<file path="src/rtl/pcie_us_pkg.sv">
// Shared definitions for the UltraScale PCIe completer: request types, completion
// status codes, descriptor field offsets and completion length helpers.
package pcie_us_pkg;

    localparam logic [3:0] REQ_MEM_RD = 4'b0000;
    localparam logic [3:0] REQ_MEM_WR = 4'b0001;

    localparam logic [2:0] CPL_SC = 3'b000;
    localparam logic [2:0] CPL_UR = 3'b001;

    // CQ beat 1 (DW2-3) field offsets
    localparam int CQ_DWCNT_LSB   = 0;
    localparam int CQ_REQTYPE_LSB = 11;
    localparam int CQ_REQID_LSB   = 16;
    localparam int CQ_TAG_LSB     = 32;
    localparam int CQ_TC_LSB      = 57;
    localparam int CQ_ATTR_LSB    = 60;

    // CC beat 0 (DW0-1) and beat 1 (DW2-3) field offsets
    localparam int CC_LADDR_LSB  = 0;
    localparam int CC_AT_LSB     = 8;
    localparam int CC_BCNT_LSB   = 16;
    localparam int CC_DWCNT_LSB  = 32;
    localparam int CC_STATUS_LSB = 43;
    localparam int CC_REQID_LSB  = 48;
    localparam int CC_TAG_LSB    = 0;
    localparam int CC_TC_LSB     = 25;
    localparam int CC_ATTR_LSB   = 28;
    localparam int CC_DATA_LSB   = 32;

    // Messages (11xx) are the only posted types besides MemWr.
    function automatic logic is_non_posted(input logic [3:0] req_type);
        return (req_type != REQ_MEM_WR) && (req_type[3:2] != 2'b11);
    endfunction

    function automatic logic [12:0] cpl_byte_count(input logic [3:0]  first_be,
                                                   input logic [10:0] dword_count,
                                                   input logic [2:0]  status);
        logic [12:0] bc;
        if (status != CPL_SC) begin
            bc = (dword_count == 11'd0) ? 13'd4096 : {dword_count, 2'b00};
        end else begin
            casez (first_be)
                4'b1??1:                   bc = 13'd4;
                4'b01?1, 4'b1?10:          bc = 13'd3;
                4'b0011, 4'b0110, 4'b1100: bc = 13'd2;
                default:                   bc = 13'd1;
            endcase
        end
        return bc;
    endfunction

    function automatic logic [1:0] cpl_be_offset(input logic [3:0] first_be,
                                                 input logic [2:0] status);
        logic [1:0] off;
        off = 2'd0;
        if (status == CPL_SC) begin
            if (first_be[0])      off = 2'd0;
            else if (first_be[1]) off = 2'd1;
            else if (first_be[2]) off = 2'd2;
            else if (first_be[3]) off = 2'd3;
        end
        return off;
    endfunction

endpackage

</file>
<file path="src/rtl/pcie_us_cpl_len.sv">
// Completion length helper: byte_count and the low two lower_addr bits for a
// single-DW success or an Unsupported Request completion.
module pcie_us_cpl_len
    import pcie_us_pkg::*;
(
    input  logic [3:0]  first_be,
    input  logic [10:0] dword_count,
    input  logic [2:0]  status,
    output logic [12:0] byte_count,
    output logic [1:0]  be_offset
);

    assign byte_count = cpl_byte_count(first_be, dword_count, status);
    assign be_offset  = cpl_be_offset(first_be, status);

endmodule

</file>
<file path="src/rtl/pcie_us_cq_cc_completer.sv">
// CQ -> CC completer with a small dword register file behind single-DW MemRd/MemWr.
// Define PCIE_US_COMPLETER_NP_FC_EN to gate pcie_cq_np_req while a completion is pending.
module pcie_us_cq_cc_completer
    import pcie_us_pkg::*;
#(
    parameter int DATA_WIDTH     = 64,
    parameter int KEEP_WIDTH     = DATA_WIDTH / 32,
    parameter int CQ_USER_WIDTH  = 85,
    parameter int CC_USER_WIDTH  = 33,
    parameter int REG_ADDR_WIDTH = 4
) (
    input  logic                     user_clk,
    input  logic                     user_reset,
    input  logic [DATA_WIDTH-1:0]    s_axis_cq_tdata,
    input  logic [KEEP_WIDTH-1:0]    s_axis_cq_tkeep,
    input  logic                     s_axis_cq_tlast,
    output logic                     s_axis_cq_tready,
    input  logic [CQ_USER_WIDTH-1:0] s_axis_cq_tuser,
    input  logic                     s_axis_cq_tvalid,
    output logic [DATA_WIDTH-1:0]    m_axis_cc_tdata,
    output logic [KEEP_WIDTH-1:0]    m_axis_cc_tkeep,
    output logic                     m_axis_cc_tlast,
    input  logic                     m_axis_cc_tready,
    output logic [CC_USER_WIDTH-1:0] m_axis_cc_tuser,
    output logic                     m_axis_cc_tvalid,
    output logic                     pcie_cq_np_req,
    output logic                     stat_ur
);

    localparam logic [2:0] ST_IDLE  = 3'd0;
    localparam logic [2:0] ST_HDR1  = 3'd1;
    localparam logic [2:0] ST_WDATA = 3'd2;
    localparam logic [2:0] ST_DRAIN = 3'd3;
    localparam logic [2:0] ST_CPL0  = 3'd4;
    localparam logic [2:0] ST_CPL1  = 3'd5;

    localparam int ADDR_HI   = (REG_ADDR_WIDTH + 1 > 6) ? REG_ADDR_WIDTH + 1 : 6;
    localparam int REG_DEPTH = 1 << REG_ADDR_WIDTH;

    logic [2:0]                state, state_nxt;
    logic                      cq_tready_r, stat_ur_r, hdr_ur, ur_r, wr_first_r;
    logic                      cq_fire, cc_fire, cpl_nxt;
    logic [ADDR_HI:2]          addr_r;
    logic [1:0]                at_r;
    logic [10:0]               dword_count_r;
    logic [15:0]               req_id_r;
    logic [7:0]                tag_r;
    logic [2:0]                tc_r, attr_r;
    logic [3:0]                first_be_r;
    logic [31:0]               rd_data_r;
    logic [31:0]               regs [REG_DEPTH];
    logic [REG_ADDR_WIDTH-1:0] reg_idx;
    logic [3:0]                cq_req_type;
    logic [10:0]               cq_dword_count;
    logic [12:0]               byte_count;
    logic [1:0]                be_offset;
    logic [2:0]                cpl_status;
    logic [DATA_WIDTH-1:0]     cpl_beat0, cpl_beat1;
    logic                      unused_inputs;

    // Both streams use AXI-stream rules: a beat transfers on a clock edge where
    // tvalid and tready are both high; a source holds tvalid and data until then.
    assign cq_fire = s_axis_cq_tvalid && cq_tready_r;
    assign cc_fire = m_axis_cc_tvalid && m_axis_cc_tready;

    assign cq_req_type    = s_axis_cq_tdata[CQ_REQTYPE_LSB +: 4];
    assign cq_dword_count = s_axis_cq_tdata[CQ_DWCNT_LSB +: 11];
    assign reg_idx        = addr_r[REG_ADDR_WIDTH+1:2];
    assign cpl_nxt        = (state_nxt == ST_CPL0) || (state_nxt == ST_CPL1);
    assign cpl_status     = ur_r ? CPL_UR : CPL_SC;
    assign unused_inputs  = &{1'b0, s_axis_cq_tkeep, s_axis_cq_tuser, s_axis_cq_tdata};

    always_comb begin
        state_nxt = state;
        hdr_ur    = 1'b0;
        case (state)
            ST_IDLE:  if (cq_fire && !s_axis_cq_tlast) state_nxt = ST_HDR1;
            ST_HDR1: begin
                if (cq_fire) begin
                    if (cq_req_type == REQ_MEM_RD && cq_dword_count == 11'd1) begin
                        state_nxt = ST_CPL0;
                    end else if (cq_req_type == REQ_MEM_WR) begin
                        state_nxt = ST_WDATA;
                    end else if (is_non_posted(cq_req_type)) begin
                        hdr_ur    = 1'b1;
                        state_nxt = ST_CPL0;
                    end else begin
                        hdr_ur    = 1'b1;
                        state_nxt = s_axis_cq_tlast ? ST_IDLE : ST_DRAIN;
                    end
                end
            end
            ST_WDATA, ST_DRAIN: if (cq_fire && s_axis_cq_tlast) state_nxt = ST_IDLE;
            ST_CPL0:  if (cc_fire) state_nxt = ST_CPL1;
            ST_CPL1:  if (cc_fire) state_nxt = ST_IDLE;
            default:  state_nxt = ST_IDLE;
        endcase
    end

    always_ff @(posedge user_clk) begin
        if (user_reset) begin
            state         <= ST_IDLE;
            cq_tready_r   <= 1'b0;
            stat_ur_r     <= 1'b0;
            ur_r          <= 1'b0;
            wr_first_r    <= 1'b0;
            addr_r        <= '0;
            at_r          <= '0;
            dword_count_r <= '0;
            req_id_r      <= '0;
            tag_r         <= '0;
            tc_r          <= '0;
            attr_r        <= '0;
            first_be_r    <= '0;
            rd_data_r     <= '0;
            for (int i = 0; i < REG_DEPTH; i++) regs[i] <= '0;
        end else begin
            state       <= state_nxt;
            cq_tready_r <= !cpl_nxt;
            stat_ur_r   <= hdr_ur;
            if (state == ST_IDLE && cq_fire) begin
                addr_r <= s_axis_cq_tdata[ADDR_HI:2];
                at_r   <= s_axis_cq_tdata[1:0];
            end
            if (state == ST_HDR1 && cq_fire) begin
                dword_count_r <= cq_dword_count;
                req_id_r      <= s_axis_cq_tdata[CQ_REQID_LSB +: 16];
                tag_r         <= s_axis_cq_tdata[CQ_TAG_LSB +: 8];
                tc_r          <= s_axis_cq_tdata[CQ_TC_LSB +: 3];
                attr_r        <= s_axis_cq_tdata[CQ_ATTR_LSB +: 3];
                first_be_r    <= s_axis_cq_tuser[3:0];
                ur_r          <= hdr_ur;
                wr_first_r    <= 1'b1;
                rd_data_r     <= regs[reg_idx];
            end
            // Only a single-DW write lands; longer bursts are consumed and discarded.
            if (state == ST_WDATA && cq_fire) begin
                wr_first_r <= 1'b0;
                if (wr_first_r && dword_count_r == 11'd1) begin
                    for (int b = 0; b < 4; b++) begin
                        if (first_be_r[b]) regs[reg_idx][8*b +: 8] <= s_axis_cq_tdata[8*b +: 8];
                    end
                end
            end
        end
    end

    pcie_us_cpl_len u_cpl_len (
        .first_be    (first_be_r),
        .dword_count (dword_count_r),
        .status      (cpl_status),
        .byte_count  (byte_count),
        .be_offset   (be_offset)
    );

    always_comb begin
        cpl_beat0 = '0;
        cpl_beat1 = '0;
        cpl_beat0[CC_LADDR_LSB +: 7]  = {addr_r[6:2], be_offset};
        cpl_beat0[CC_AT_LSB +: 2]     = at_r;
        cpl_beat0[CC_BCNT_LSB +: 13]  = byte_count;
        cpl_beat0[CC_DWCNT_LSB +: 11] = ur_r ? 11'd0 : 11'd1;
        cpl_beat0[CC_STATUS_LSB +: 3] = cpl_status;
        cpl_beat0[CC_REQID_LSB +: 16] = req_id_r;
        cpl_beat1[CC_TAG_LSB +: 8]    = tag_r;
        cpl_beat1[CC_TC_LSB +: 3]     = tc_r;
        cpl_beat1[CC_ATTR_LSB +: 3]   = attr_r;
        cpl_beat1[CC_DATA_LSB +: 32]  = ur_r ? 32'd0 : rd_data_r;
    end

    always_comb begin
        m_axis_cc_tdata = '0;
        if (state == ST_CPL0)      m_axis_cc_tdata = cpl_beat0;
        else if (state == ST_CPL1) m_axis_cc_tdata = cpl_beat1;
    end

    assign m_axis_cc_tvalid = (state == ST_CPL0) || (state == ST_CPL1);
    assign m_axis_cc_tlast  = (state == ST_CPL1);
    assign m_axis_cc_tkeep  = {KEEP_WIDTH{m_axis_cc_tvalid}};
    assign m_axis_cc_tuser  = '0;
    assign s_axis_cq_tready = cq_tready_r;
    assign stat_ur          = stat_ur_r;

`ifdef PCIE_US_COMPLETER_NP_FC_EN
    logic np_req_r;
    always_ff @(posedge user_clk) begin
        if (user_reset) np_req_r <= 1'b1;
        else            np_req_r <= !cpl_nxt;
    end
    assign pcie_cq_np_req = np_req_r;
`else
    assign pcie_cq_np_req = 1'b1;
`endif

endmodule

</file>
<file path="config.mk">
export PLATFORM = asap7
export DESIGN_NAME = pcie_us_cq_cc_completer
export DESIGN_NICKNAME = d
export VERILOG_FILES = /design/src/rtl/pcie_us_pkg.sv /design/src/rtl/pcie_us_cpl_len.sv /design/src/rtl/pcie_us_cq_cc_completer.sv
export SDC_FILE = /design/constraint.sdc
export NUM_CORES = 1
export LEC_CHECK = 0
export BUFFER_PORTS_ARGS = -buffer_cell BUFx2_ASAP7_75t_R
export CORE_ASPECT_RATIO = 1.75
export CORE_MARGIN = 2
export CORE_UTILIZATION = 65
export CORNER = BC
export DETAILED_ROUTE_END_ITERATION = 6
export PLACE_DENSITY = 0.83
export SETUP_SLACK_MARGIN = 20.0
export SYNTH_ARGS = -nofsm -noshare
export SYNTH_HDL_FRONTEND = slang
export SYNTH_HIERARCHICAL = 1
export SYNTH_MINIMUM_KEEP_SIZE = 0
export SYNTH_SLANG_ARGS = --single-unit
</file>
<file path="constraint.sdc">
# times in ps, capacitances in fF
create_clock -name user_clk -period 590 [get_ports user_clk]
set_clock_uncertainty 20 [all_clocks]
set_input_delay 0 -clock user_clk [delete_from_list [all_inputs] [get_ports user_clk]]
set_output_delay 0 -clock user_clk [all_outputs]
set_load 1 [all_outputs]
</file>
# --- Word-level counts from Yosys, hierarchy flattened ---
# Memories as Yosys holds them, arrays and structs flattened. A register that Yosys moved wholly into a read port is not among the register bits.
# Index checks and enable logic that the tools add are counted.
classes:
  n_eq_ne: 18
  n_mux: 52
  reduce_logical: 24
op_table:
  columns: ["op", "count"]
  rows:
  - ["two-way mux 64 bit", 2]
  - ["two-way mux 32 bit", 2]
  - ["OR reduction 32 bit", 1]
  - ["two-way mux 1 bit", 28]
  - ["two-way mux 13 bit", 2]
  - ["two-way mux 3 bit", 8]
  - ["equality test 11 x 1 -> 1 bit (second input constant)", 2]
  - ["equality test 3 bit (second input constant)", 5]
  - ["one-hot mux 3 bit (5 select lines)", 1]
  - ["two-way mux 2 bit", 6]
  - ["logical NOT 11 bit", 1]
  - ["logical AND 1 bit", 10]
  - ["equality test 3 x 2 -> 1 bit (second input constant)", 3]
  - ["one-hot mux 3 bit (3 select lines)", 1]
  - ["two-way mux 4 bit", 2]
  - ["logical NOT 3 bit", 2]
  - ["OR reduction 2 bit", 3]
  - ["equality test 4 x 1 -> 1 bit (second input constant)", 1]
  - ["equality test 4 x 2 -> 1 bit (second input constant)", 1]
  - ["equality test 4 x 3 -> 1 bit (second input constant)", 1]
  - ["equality test 4 bit (second input constant)", 1]
  - ["logical NOT 4 bit", 1]
  - ["!= test 4 x 1 -> 1 bit (second input constant)", 1]
  - ["equality test 3 x 1 -> 1 bit (second input constant)", 1]
  - ["other kinds (6)", 8]
totals:
  ff_bits: 59
  ramBits: 512
  in_bits: 156
  out_inout_bits: 104
  word_cells: 108
  mem_count: 1
mem_list:
  columns: ["memory", "depth", "width", "read_ports", "rd_clocked_by_memory_dff", "write_ports", "line", "rtl"]
  rows:
  - ["regs", 16, 32, 1, 1, 16, "pcie_us_cq_cc_completer.sv:51", "logic [31:0] regs [REG_DEPTH];"]

# --- Logic depth before layout (Yosys ltp) ---
depth:
  word_depth: 10
  mapped_depth: 9
  ltp_nobuf: 5

# --- Cells and area by module ---
# The synthesis kept the hierarchy.
modules_own_cells:
  columns: ["module", "instances", "cells_per_inst", "area_per_inst_um2", "seq_area_each_um2"]
  rows:
  - ["pcie_us_cq_cc_completer", 1, 3317, 460.830, 175.835]
  - ["pcie_us_cpl_len", 1, 36, 3.237, 0.000]

# --- Worst setup path before layout ---
# OpenSTA, ideal clock, no wires.
synth_timing:
  path_type: "register to register"
  startpoint: "reg state[1]"
  endpoint: "mem regs[3][13]"
  setup_ps: 7.8
  arrival_ps: 219.3
  required_ps: 562.2
  setup_slack_ps: 342.9
  stages_incl_launch_ff: 9
  n_path_buf: 3
  synth_period_minus_slack_ps: 247.1
  cell_sequence: "DFFHQNx1 > INVx1 > AND5x2 > BUFx2 > AND4x1 > BUFx3 > BUFx4f > NOR3x1 > AO21x1"
synth_rtl:
  columns: ["element", "line", "rtl"]
  rows:
  - ["from (decl)", "pcie_us_cq_cc_completer.sv:40", "logic [2:0] state, state_nxt;"]
  - ["from (signal assigned)", "pcie_us_cq_cc_completer.sv:118", "state <= state_nxt;"]
  - ["to (decl)", "pcie_us_cq_cc_completer.sv:51", null]

# --- Worst setup path after layout ---
layout_timing:
  startpoint: "reg state[0]"
  endpoint: "out m_axis_cc_tdata[63]"
layout_between:
  elab_chain_len: 3
  elab_cells_between_ends: 4
  cone_classes: "eq/ne (2); mux (2)"
layout_lines:
  columns: ["element", "line", "rtl"]
  rows:
  - ["equality test 3 bit", "pcie_us_cq_cc_completer.sv:174", "else if (state == ST_CPL1) m_axis_cc_tdata = cpl_beat1;"]
  - ["two-way mux 64 bit", "pcie_us_cq_cc_completer.sv:174", null]
  - ["two-way mux 64 bit (*)", "pcie_us_cq_cc_completer.sv:173", "if (state == ST_CPL0) m_axis_cc_tdata = cpl_beat0;"]
  - ["to (decl)", "pcie_us_cq_cc_completer.sv:20", "output logic [DATA_WIDTH-1:0] m_axis_cc_tdata,"]
# Mark *: on every way between the ends. The rest lies on a longest branch, timed or not.

==> summary.txt <==
Clock tree
  • H-tree level count: 1
  • Root buffer cell: BUFx8
  • CTS Buf Count: 27
  • Clock latency on the worst-skew pair: roughly 81 ps
  • CTS max path bufs: 3
  • Sink Count: about 600
  • CTS tree: done
  • Worst-path clk slew: 18 ps

Synth
  • Ys async rst share: 0
  • Yosys cell types: 36
  • Seq/Total Area, Yosys: 0.3789
  • Avg Inst Size Synth: ~0.14 um2
  • Post-Syn Instances: 3,353
  • FF+latch count, synth: approximately 600
  • Yosys warns: 33
  • Ys flop type: DFFHQNx1
  • Mapped Area: 464.1 um2

Worst setup path
  • Crit Reg-Reg Startpoint: addr_r[3]
  • Critical path class: flip-flop to output port
  • Slowest CP cell: OR3x1
  • Buf/Inv on CP: 2
  • WP data arrival: 430 ps
  • Setup crit start: state[0]
  • Worst setup EP type: output port
  • Slowest stage delay, CP: roughly 110 ps
  • Cell Chain, Critical Path: INVx1, OR3x1, OAI22x1, BUFx2
  • Crit path max-delay family: buffers and inverters
  • Max FO, Critical Path: 26
  • Data required, critical path: between 500 and 600 ps
  • Critical path launch point type: flip-flop

Route
  • # DRC: 0
  • DR WL/cell: about 2.8 um
  • Via density: roughly 8.4
  • Iter 0 DRT Violations: between 900 and 1k
  • Final wirelength: about 11,000 um
  • Detail Route Antenna Nets: 0
  • Drt first pass iters: 4
  • Vias: around 32k

Cells and area
  • Design Area, Final: 483.5 um2
  • # nets final: roughly 3.7k
  • Fraction of layout cells with a size suffix above 1: 0.3025
  • Diode count: 0
  • Layout area overhead: 4.194%
  • Area of the multi-input gates: 234.1 um2
  • Fillers: approximately 3k
  • Register area: ~180 um2

STA
  • Setup ws final: roughly 140 ps
  • Worst-Margin Slew: approximately 320 ps
  • Final Setup Violations: 0
  • Tcrit/Tclk final: 0.7622
  • Max Freq: 2224 MHz
  • Hold slack: 3.826 ps
  • Post-layout min period: between 400 and 500 ps
  • Final Hold Fails: 0
  • Worst rel slew slack: -0.003595
  • Unrepaired setup endpoints after global routing: no
  • Pins Over Slew Limit: 9
  • TNS Setup: 0 ps

Die
  • Initial Utilization: 0.6564
  • Die area: between 900 and 1000 um2
  • # IOs: 260
  • Core ar.: just over 700 um2
  • Die Ht: 39.35 um
  • Die width: between 20 and 25 um
  • Cell row count: 130

Flow run
  • Maxcap violations: 0

Global routing
  • Global-route wire length before repair: ~16,000 um
  • Vias in the first global route: 29.64k
  • Global route overflow: 0
  • GRT Total Usage: 0.1278
  • Pin count of the biggest net entering global routing: 108

Placement
  • Setup slack after placement: 195.0 ps
  • GPL Wtd Cong: around 0.58
  • Final HPWL DP: a little over 6000 um
  • Placed cell areas: 440.8 um2
  • Port Buffers: ~120

Power and ir drop
  • P_int: between 2 and 2.5 mW
  • Final Power: between 2 and 3 mW
  • LEAKAGE: ~310 nW
  • Pwr dens: about 6200 nW/um2
  • Net Switching: ~0.74 mW
  • Maximum VDD drop: 0.003935 V
  • Gate power share: 0.107
  • Switching Fraction: 0.2484
  • Flop pwr share: 0.523
  • Clk pwr share: 0.370

Run status
  • Failing checks: max-slew violations
  • Status: complete, but fails checks

Hold path
  • Hold path start: s_axis_cq_tdata[7]
  • HP Class: input port to flip-flop
## power groups by stage
stage / registers, mW / clock network [mW] / logic (mW)
finish: 1.56 / 1.10 / 0.318
global route: 1.55 / 1.13 / 0.325
CTS: 1.56 / 1.10 / 0.303
detailed placement: 1.61 / 0 / 0.247
global placement: 1.61 / 0 / 0.244
floorplan: 1.61 / 0 / 0.232
## layout make-up
type,count,area share
clock buffers,42,0.02397
clock inverters,6,0.001658
inverters,233,0.02126
multi-input cells,2093,0.4841
flip-flops and latches,603,0.3637
well taps,260,0.01568
tie cells,45,0.004071
repair buffers,551,0.08551
## cells in the mapped netlist, types with 2 or more instances
| cell | instances | share of area |
|---|---|---|
| AND2x2 | 17 | 0.0032 |
| AND3x1 | 50 | 0.0094 |
| AND4x1 | 69 | 0.015 |
| AND4x2 | 2 | 0.00050 |
| AND5x1 | 2 | 0.00050 |
| AND5x2 | 4 | 0.0025 |
| AO21x1 | 501 | 0.094 |
| AO21x2 | 80 | 0.018 |
| AO32x1 | 33 | 0.0083 |
| AOI21x1 | 4 | 0.0010 |
| BUFx12f | 40 | 0.023 |
| BUFx2 | 256 | 0.040 |
| BUFx3 | 44 | 0.0083 |
| BUFx4 | 7 | 0.0015 |
| BUFx4f | 8 | 0.0020 |
| BUFx5 | 21 | 0.0053 |
| BUFx6f | 46 | 0.014 |
| DFFHQNx1 | 603 | 0.38 |
| INVx1 | 230 | 0.022 |
| INVx2 | 2 | 0.00025 |
| NAND2x1 | 319 | 0.060 |
| NOR2x1 | 26 | 0.0049 |
| NOR3x1 | 481 | 0.17 |
| OA211x2 | 258 | 0.065 |
| OA21x2 | 38 | 0.0084 |
| OAI21x1 | 63 | 0.016 |
| OAI22x1 | 16 | 0.0050 |
| OR2x2 | 75 | 0.014 |
| OR3x1 | 6 | 0.0011 |
| OR4x1 | 39 | 0.0086 |
| OR5x1 | 8 | 0.0020 |
## stage by stage
stage	utilization	cells
after global routing	0.6839	3833
after CTS	0.6839	3833
after floorplan	-	3396
after global placement	0.6235	3370
after detailed placement	0.6235	3370
final	0.6839	3833
## cell families (layout without fill, tap and decap cells)
group	after synthesis	in the layout	share of synthesized area
other cells	2	45	0.0001885
flops	603	603	0.3789
simple gates	1099	1099	0.2887
compound gates	993	993	0.2154
buf+inv	655	832	0.1165
xor+xnor	1	1	0.0003456
## per-layer routing
metal  part of all wire  track usage  up-vias  routed length (um)
M2                 0.31       0.2657    17520                3231
M1                    -            -    11910                   -
M4                 0.12      0.02401      265                1279
M3                 0.54       0.2909     2405                5681
M7                    0            0        -                   0
M6             0.000094            0        0                   1
M5                0.037      0.03313        4                 394
## state kept, by name (all words and copies together), names as in the netlist, 4 cells and up
register,count
regs,512
dword_count_r,11
rd_data_r,32
addr_r,5
tag_r,8
req_id_r,16
first_be_r,4
## placed cells by master (no fill, tap or decap), types with 44 or more instances in the layout
cell type	count
AO21x1	501
OR2x2	75
OA211x2	258
DFFHQNx1	602
OAI21x1	63
INVx1	229
AO21x2	80
NOR3x1	481
AND3x1	50
NAND2x1	319
TIELOx1	44
AND4x1	69
BUFx2	533
## final timing paths
kind | slack [ps] | depth (start not counted) | end
max | 140 | 4 | m_axis_cc_tdata[63]
min reg2reg | 28 | 2 | regs[11][3]
max reg2reg | 178 | 7 | rd_data_r[18]
min | 4 | 8 | regs[1][7]
## repair_timing
item                      4_1_cts  5_1_grt
hold endpoints to repair      572        0
hold buffers                  415        0
setup buffers                   0        0
## worst min-delay path, stage by stage
cell and delay [ps]:
BUFx2 11, BUFx2 13, BUFx2 12, BUFx2 12, BUFx2 12, BUFx2 12
BUFx2 20, AO21x1 19
(Power assumes the default switching activity.)
